`src/rtl/parser_pkg.sv`:
```
// Shared definitions for the parser front end: tag bit layout, default widths
// and the framer state encoding.
package parser_pkg;

    // Tag bit positions consumed downstream by Shift_Head.
    localparam int TAG_VALID_BIT = 0;
    localparam int TAG_SHIFT_BIT = 1;
    localparam int TAG_FIRST_BIT = 2;

    localparam int DEF_DATA_WIDTH       = 128;
    localparam int DEF_HEAD_WIDTH       = 512;
    localparam int DEF_META_WIDTH       = 256;
    localparam int DEF_HEAD_SHIFT_WIDTH = 4;
    localparam int DEF_META_SHIFT_WIDTH = 4;
    localparam int DEF_TAG_WIDTH        = 4;

    typedef enum logic [2:0] {
        ST_IDLE,
        ST_COLLECT1,
        ST_COLLECT2,
        ST_PAD2,
        ST_PAYLOAD
    } framer_state_e;

    // Tag for an emitted word; the valid bit is always set.
    function automatic logic [2:0] tag_bits(input logic first, input logic shift);
        logic [2:0] t;
        t                = '0;
        t[TAG_VALID_BIT] = 1'b1;
        t[TAG_SHIFT_BIT] = shift;
        t[TAG_FIRST_BIT] = first;
        return t;
    endfunction

endpackage

```
`src/rtl/pld_skid_buf.sv`:
```
// One-entry valid/ready register for the payload stream; holds data stable
// while the consumer stalls.
module pld_skid_buf #(
    parameter int DATA_WIDTH = 128
) (
    input  logic                  i_clk,
    input  logic                  i_rst_n,
    input  logic [DATA_WIDTH-1:0] i_data,
    input  logic                  i_valid,
    input  logic                  i_eop,
    output logic                  o_ready,
    output logic [DATA_WIDTH-1:0] o_data,
    output logic                  o_valid,
    output logic                  o_eop,
    input  logic                  i_ready
);

    assign o_ready = !o_valid || i_ready;

    // NOTE: sequential state uses non-blocking assignments so every register
    // samples pre-edge values regardless of process ordering.
    always_ff @(posedge i_clk or negedge i_rst_n) begin
        if (!i_rst_n) begin
            o_data  <= '0;
            o_valid <= 1'b0;
            o_eop   <= 1'b0;
        end else if (i_valid && o_ready) begin
            o_data  <= i_data;
            o_eop   <= i_eop;
            o_valid <= 1'b1;
        end else if (i_ready) begin
            o_valid <= 1'b0;
        end
    end

endmodule

```
`src/rtl/head_framer.sv`:
```
// Frames each packet into two tagged head/meta words for Shift_Head and
// forwards the remaining beats on a backpressured payload stream.
module head_framer
    import parser_pkg::*;
#(
    parameter int DATA_WIDTH       = DEF_DATA_WIDTH,
    parameter int HEAD_WIDTH       = DEF_HEAD_WIDTH,
    parameter int META_WIDTH       = DEF_META_WIDTH,
    parameter int HEAD_SHIFT_WIDTH = DEF_HEAD_SHIFT_WIDTH,
    parameter int META_SHIFT_WIDTH = DEF_META_SHIFT_WIDTH,
    parameter int TAG_WIDTH        = DEF_TAG_WIDTH
) (
    input  logic                            i_clk,
    input  logic                            i_rst_n,
    input  logic [DATA_WIDTH-1:0]           i_data,
    input  logic                            i_valid,
    input  logic                            i_sop,
    input  logic                            i_eop,
    output logic                            o_ready,
    input  logic [HEAD_SHIFT_WIDTH-1:0]     i_cfg_head_shift,
    input  logic [META_SHIFT_WIDTH-1:0]     i_cfg_meta_shift,
    output logic [HEAD_WIDTH+TAG_WIDTH-1:0] o_head,
    output logic [HEAD_SHIFT_WIDTH-1:0]     o_headShift,
    output logic [META_WIDTH+TAG_WIDTH-1:0] o_meta,
    output logic [META_SHIFT_WIDTH-1:0]     o_metaShift,
    output logic [DATA_WIDTH-1:0]           o_pld_data,
    output logic                            o_pld_valid,
    output logic                            o_pld_eop,
    input  logic                            i_pld_ready
);

    localparam int BEATS = HEAD_WIDTH / DATA_WIDTH;
    localparam int CNT_W = (BEATS > 1) ? $clog2(BEATS) : 1;
    localparam logic [CNT_W-1:0] LAST_BEAT = CNT_W'(BEATS - 1);

    framer_state_e               state_q, state_d;
    logic                        ready_en_q;
    logic [HEAD_WIDTH-1:0]       acc_q, fill_word;
    logic [CNT_W-1:0]            cnt_q;
    logic [HEAD_SHIFT_WIDTH-1:0] hshift_q, cur_hshift;
    logic [META_SHIFT_WIDTH-1:0] mshift_q, cur_mshift;
    logic [7:0]                  seq_q;
    logic                        collecting, beat_fire, word_done, is_first;
    logic                        pld_in_valid, pld_in_ready;

    assign beat_fire    = i_valid & o_ready;
    assign is_first     = (state_q != ST_COLLECT2);
    assign word_done    = beat_fire & collecting & (i_eop | (cnt_q == LAST_BEAT));
    assign pld_in_valid = beat_fire & (state_q == ST_PAYLOAD);
    // A word can complete on the sop beat itself, before the amounts are latched.
    assign cur_hshift   = (state_q == ST_IDLE) ? i_cfg_head_shift : hshift_q;
    assign cur_mshift   = (state_q == ST_IDLE) ? i_cfg_meta_shift : mshift_q;

    always_comb begin
        fill_word = acc_q;
        for (int s = 0; s < BEATS; s++) begin
            if (cnt_q == CNT_W'(s)) fill_word[s*DATA_WIDTH +: DATA_WIDTH] = i_data;
        end
    end

    always_ff @(posedge i_clk or negedge i_rst_n) begin
        if (!i_rst_n) state_q <= ST_IDLE;
        else          state_q <= state_d;
    end

    // NOTE: every combinational output gets a default first, so no path can
    // leave it unassigned and infer a latch.
    always_comb begin
        state_d = state_q;
        unique case (state_q)
            ST_IDLE, ST_COLLECT1, ST_COLLECT2: begin
                if (word_done) begin
                    if (is_first) state_d = i_eop ? ST_PAD2 : ST_COLLECT2;
                    else          state_d = i_eop ? ST_IDLE : ST_PAYLOAD;
                end else if (beat_fire && collecting && state_q == ST_IDLE) begin
                    state_d = ST_COLLECT1;
                end
            end
            ST_PAD2: state_d = ST_IDLE;
            // The eop beat sitting in the skid register marks the packet end.
            ST_PAYLOAD: if (o_pld_valid && o_pld_eop && i_pld_ready) state_d = ST_IDLE;
            default: state_d = ST_IDLE;
        endcase
    end

    always_comb begin
        o_ready    = 1'b0;
        collecting = 1'b0;
        unique case (state_q)
            ST_IDLE: begin
                o_ready    = ready_en_q;
                collecting = i_sop;
            end
            ST_COLLECT1, ST_COLLECT2: begin
                o_ready    = ready_en_q;
                collecting = 1'b1;
            end
            ST_PAYLOAD:
                o_ready = ready_en_q & i_pld_ready & pld_in_ready & ~(o_pld_valid & o_pld_eop);
            default: ;
        endcase
    end

    always_ff @(posedge i_clk or negedge i_rst_n) begin
        if (!i_rst_n) begin
            ready_en_q  <= 1'b0;
            acc_q       <= '0;
            cnt_q       <= '0;
            hshift_q    <= '0;
            mshift_q    <= '0;
            seq_q       <= '0;
            o_head      <= '0;
            o_meta      <= '0;
            o_headShift <= '0;
            o_metaShift <= '0;
        end else begin
            ready_en_q  <= 1'b1;
            o_head      <= '0;
            o_meta      <= '0;
            o_headShift <= '0;
            o_metaShift <= '0;
            if (beat_fire && collecting) begin
                if (state_q == ST_IDLE) begin
                    hshift_q <= i_cfg_head_shift;
                    mshift_q <= i_cfg_meta_shift;
                end
                if (word_done) begin
                    acc_q  <= '0;
                    cnt_q  <= '0;
                    o_head <= {TAG_WIDTH'(tag_bits(is_first, is_first && cur_hshift != '0)),
                               fill_word};
                    o_meta <= {TAG_WIDTH'(tag_bits(is_first, is_first && cur_mshift != '0)),
                               META_WIDTH'(seq_q)};
                    if (is_first) begin
                        o_headShift <= cur_hshift;
                        o_metaShift <= cur_mshift;
                    end else begin
                        seq_q <= seq_q + 8'd1;
                    end
                end else begin
                    acc_q <= fill_word;
                    cnt_q <= cnt_q + CNT_W'(1);
                end
            end else if (state_q == ST_PAD2) begin
                o_head <= {TAG_WIDTH'(tag_bits(1'b0, 1'b0)), HEAD_WIDTH'(0)};
                o_meta <= {TAG_WIDTH'(tag_bits(1'b0, 1'b0)), META_WIDTH'(seq_q)};
                seq_q  <= seq_q + 8'd1;
            end
        end
    end

    pld_skid_buf #(
        .DATA_WIDTH(DATA_WIDTH)
    ) u_pld_skid_buf (
        .i_clk   (i_clk),
        .i_rst_n (i_rst_n),
        .i_data  (i_data),
        .i_valid (pld_in_valid),
        .i_eop   (i_eop),
        .o_ready (pld_in_ready),
        .o_data  (o_pld_data),
        .o_valid (o_pld_valid),
        .o_eop   (o_pld_eop),
        .i_ready (i_pld_ready)
    );

endmodule

```
`config.mk`:
```
export PLATFORM = asap7
export DESIGN_NAME = head_framer
export DESIGN_NICKNAME = d
export VERILOG_FILES = /design/src/rtl/parser_pkg.sv /design/src/rtl/pld_skid_buf.sv /design/src/rtl/head_framer.sv
export SDC_FILE = /design/constraint.sdc
export NUM_CORES = 2
export LEC_CHECK = 0
export BUFFER_PORTS_ARGS = -buffer_cell BUFx2_ASAP7_75t_R
export CAP_MARGIN = 5
export CORE_AREA = 1 1 50.4 38.3
export CORNER = WC
export CTS_BUF_LIST = BUFx4_ASAP7_75t_R
export CTS_CLUSTER_DIAMETER = 20
export DETAILED_ROUTE_END_ITERATION = 6
export DIE_AREA = 0 0 51.4 39.3
export PLACE_DENSITY = 0.7
export SETUP_SLACK_MARGIN = 10.0
export SLEW_MARGIN = 30
export SYNTH_ARGS = -nofsm -noshare
export SYNTH_HDL_FRONTEND = slang
export SYNTH_SLANG_ARGS = --single-unit
export TNS_END_PERCENT = 1
```
`constraint.sdc`:
```
# times in ps, capacitances in fF
create_clock -name i_clk -period 550 [get_ports i_clk]
set_clock_uncertainty 20 [all_clocks]
set_input_delay 82.5 -clock i_clk [delete_from_list [all_inputs] [get_ports i_clk]]
set_output_delay 82.5 -clock i_clk [all_outputs]
set_load 10 [all_outputs]
```
==> insert_results.sql <==
INSERT INTO impl_metrics (metric_group, metric, value, unit) VALUES
('run_status', 'status', 'complete, but fails checks', ''),
('run_status', 'violations', 'negative setup slack', ''),
('layout', 'final_util', '51.80', '%'),
('synth', 'synth.distinct_cells', '34', ''),
('setup_path', 'cp_data_arrival_time', '752', 'ps'),
('sta', 'timing_worst_slew_pin_value', '216.5', 'ps'),
('grt', 'grt_start_max_net_pins', '101', ''),
('clock_network', 'cts_root_buf', 'BUFx4_ASAP7_75t_R', ''),
('sta', 'report.final.hold_viol_count', '0', ''),
('sta', 'finalSetupViolations', '927', ''),
('setup_path', 'required', '693', 'ps'),
('layout', 'filler_cell_count', '8301', ''),
('layout', 'finalNonFillerCells', '8052', ''),
('power', 'fin_total_pwr', '5.563', 'mW'),
('clock_network', 'cts.sink_count', '1196', ''),
('setup_path', 'cell_count_of_the_worst_reg_to_reg_path', '10', ''),
('floorplan', 'core_region_area', '1826', 'um^2'),
('routing', 'wl_m4', '3.722', 'mm'),
('clock_network', 'htree_num_levels', '4', ''),
('layout', 'fin_area', '945.8', 'um^2'),
('synth', 'average_size_of_a_mapped_cell', '0.1437', 'um^2'),
('layout', 'multi_input_area', '195.0', 'um^2'),
('setup_path', 'kind_of_launch_point_of_the_worst_setup_path', 'flip-flop', ''),
('placement', 'detailedPlacementHpwl', '14.35', 'mm'),
('layout', 'share_of_cells_above_drive_strength_1', '36.07', '%'),
('synth', 'yosysWarningCount', '1', ''),
('floorplan', 'number_of_placement_rows', '137', ''),
('routing', 'post_drt_wl_per_cell', '2.676', 'um'),
('routing', 'detail_route.drc_violations', '0', ''),
('routing', 'routedLengthm2', '6.540', 'mm'),
('grt', 'first_global_vias', '50720', ''),
('layout', 'sequential_cell_area_in_the_final_layout', '453.4', 'um^2'),
('placement', 'dpl_worst_slack', '-12.18', 'ps'),
('setup_path', 'rr_startpoint', 'state_q[1]$_DFFE_PN0P_', ''),
('floorplan', 'effective_utilization_at_floorplan', '44.84', '%'),
('power', 'leakage', '10080', 'nW'),
('sta', 'min_period', '608.9', 'ps'),
('floorplan', 'design.die.area', '2020', 'um^2'),
('placement', 'postPlaceCellArea', '852.0', 'um^2'),
('grt', 'gr-total-overflow', '0', ''),
('routing', 'routed-wl-m3', '10.32', 'mm'),
('layout', 'num_antenna_cells', '0', ''),
('clock_network', 'cts_buffer_depth', '3', ''),
('synth', 'synthesis.instances', '5696', ''),
('synth', 'ys_seq_area_share', '55.39', '%'),
('clock_network', 'clk_latency', '204', 'ps'),
('routing', 'routed_wirelength', '21.55', 'mm'),
('floorplan', 'floorplan.die.height', '39.30', 'um'),
('sta', 'final_critical_path_setup_slack', '-58.92', 'ps'),
('sta', 'drv_slew', '0', ''),
('sta', 'normalized_max_slew_margin', '32.33', '%'),
('clock_network', 'clkSlewWorstSetupHoldPaths', '30', 'ps'),
('power', 'irDropWorstVdd', '2350', 'uV'),
('sta', 'final_min_period_over_clock_period', '110.7', '%'),
('layout', 'layout.cells.most_common_list', 'BUFx2_ASAP7_75t_R, TIEHIx1_ASAP7_75t_R, DFFASRHQNx1_ASAP7_75t_R, INVx1_ASAP7_75t_R, OA211x2_ASAP7_75t_R', ''),
('grt', 'grt_first_pass_wirelength', '30.97', 'mm'),
('grt', 'global_route_total_usage_across_every_layer', '12.33', '%'),
('floorplan', 'floorplan.io_pins', '1057', ''),
('sta', 'accumulated_negative_setup_slack', '-20410', 'ps'),
('setup_path', 'crit-reg2reg-capture', 'o_head[445]$_DFF_PN0_', ''),
('flow_run', 'maxCapViolations', '0', ''),
('setup_path', 'r2r_slack', '-59', 'ps'),
('routing', 'dr.first_iter.drc_count', '1877', ''),
('synth', 'post_synth_instance_area', '818.6', 'um^2'),
('power', 'power.density_cell_area', '5882', 'nW/um^2'),
('routing', 'drtAntennaViolNets', '0', ''),
('layout', 'final_common_cell', 'BUFx2_ASAP7_75t_R', ''),
('setup_path', 'criticalPathCategory', 'flip-flop to flip-flop', ''),
('synth', 'synth.ff_latch_count', '1196', ''),
('sta', 'maxClockFrequency', '1642', 'MHz'),
('placement', 'gp_routability_congestion', '0.5810', '');
cells by family (layout without fill, tap and decap cells):
group,Yosys count,count (layout),synth area share [%]
buf+inv,2591,3159,20.83
other cells,2,1447,0.01069
simple gates,584,584,6.282
compound gates,1317,1317,17.37
xor+xnor,6,6,0.1176
flops,1196,1196,55.39
per-layer routing:
layer / GRT usage (%) / share of wire [%] / vias up
M7: 0 / 0 / -
M6: 0 / 0.014 / 0
M5: 3.001 / 4.5 / 6
M4: 5.077 / 17 / 1125
M3: 24.60 / 48 / 6054
M2: 28.17 / 30 / 31420
M1: - / - / 19570
worst max-delay path by stage:
stage                                   to                               start
floorplan            o_head[452]$_DFF_PN0_              state_q[0]$_DFFE_PN0P_
global placement    acc_q[278]$_DFFE_PN0P_              state_q[0]$_DFFE_PN0P_
detailed placement  acc_q[274]$_DFFE_PN0P_              state_q[0]$_DFFE_PN0P_
CTS                                o_ready              state_q[1]$_DFFE_PN0P_
global route                       o_ready  u_pld_skid_buf.o_valid$_DFFE_PN0P_
finish               o_head[445]$_DFF_PN0_              state_q[1]$_DFFE_PN0P_
area by class of cell:
| type | count | area share [%] |
|---|---|---|
| well taps | 343 | 1.058 |
| multi-input cells | 1907 | 20.62 |
| flip-flops and latches | 1196 | 47.94 |
| clock buffers | 290 | 3.129 |
| clock inverters | 60 | 0.4085 |
| repair buffers | 1750 | 15.25 |
| inverters | 1059 | 4.909 |
| tie cells | 1447 | 6.692 |
worst max-delay path, cell delays in order, from the launching register on:
cell                     delay [ps]
DFFASRHQNx1_ASAP7_75t_R         107
NAND2x2_ASAP7_75t_R              20
OR5x2_ASAP7_75t_R                89
BUFx2_ASAP7_75t_R                38
AO211x2_ASAP7_75t_R              56
NOR2x2_ASAP7_75t_R               33
BUFx6f_ASAP7_75t_R               33
BUFx12f_ASAP7_75t_R              27
BUFx6f_ASAP7_75t_R               41
BUFx6f_ASAP7_75t_R               40
OA211x2_ASAP7_75t_R              43
repair_timing:
| item | in CTS | in global routing |
|---|---|---|
| setup buffers | 11 | 12 |
| endpoints found under the hold margin | 1310 | 86 |
| pin swaps | 21 | 116 |
| endpoints found under the setup margin | 862 | 1153 |
| gates cloned | 2 | 6 |
| hold buffers | 629 | 43 |
cell usage after synthesis, drive strengths merged:
| cell type | count | area [um^2] |
|---|---|---|
| BUF | 1532 | 124.2 |
| DFFASRHQN | 1196 | 453.4 |
| INV | 1059 | 46.32 |
| OA211 | 520 | 60.65 |
| AO21 | 400 | 35.04 |
| AO32 | 386 | 45.02 |
| NAND2 | 274 | 24.03 |
| NOR2 | 157 | 13.73 |
| AND2 | 132 | 11.55 |
| AND3 | 4 | 0.3499 |
| OA21 | 4 | 0.4082 |
| OR4 | 4 | 0.4228 |
| XOR2 | 4 | 0.6415 |
| AND4 | 3 | 0.3062 |
| OR2 | 3 | 0.2624 |
| OR5 | 3 | 0.3645 |
| AND5 | 2 | 0.2333 |
| AO211 | 2 | 0.4666 |
| AOI21 | 2 | 0.2333 |
| OAI21 | 2 | 0.2333 |
| OR3 | 2 | 0.1750 |
| XNOR2 | 2 | 0.3208 |
| AO22 | 1 | 0.1312 |
| TIEHI | 1 | 0.04374 |
| TIELO | 1 | 0.04374 |
power by group:
group	internal, mW	switching [mW]
logic	0.796	1.36
registers	1.76	0.149
clock network	0.756	0.740
registers in the layout, summed over array words and instances, names as in the netlist, 2 cells and up:
name / count
o_headShift: 4
o_meta: 10
o_metaShift: 4
mshift_q: 4
o_head: 514
hshift_q: 4
seq_q: 8
acc_q: 512
u_pld_skid_buf.o_data: 128
state_q: 3
cnt_q: 2
No activity file was read; power rests on OpenSTA's default activity.
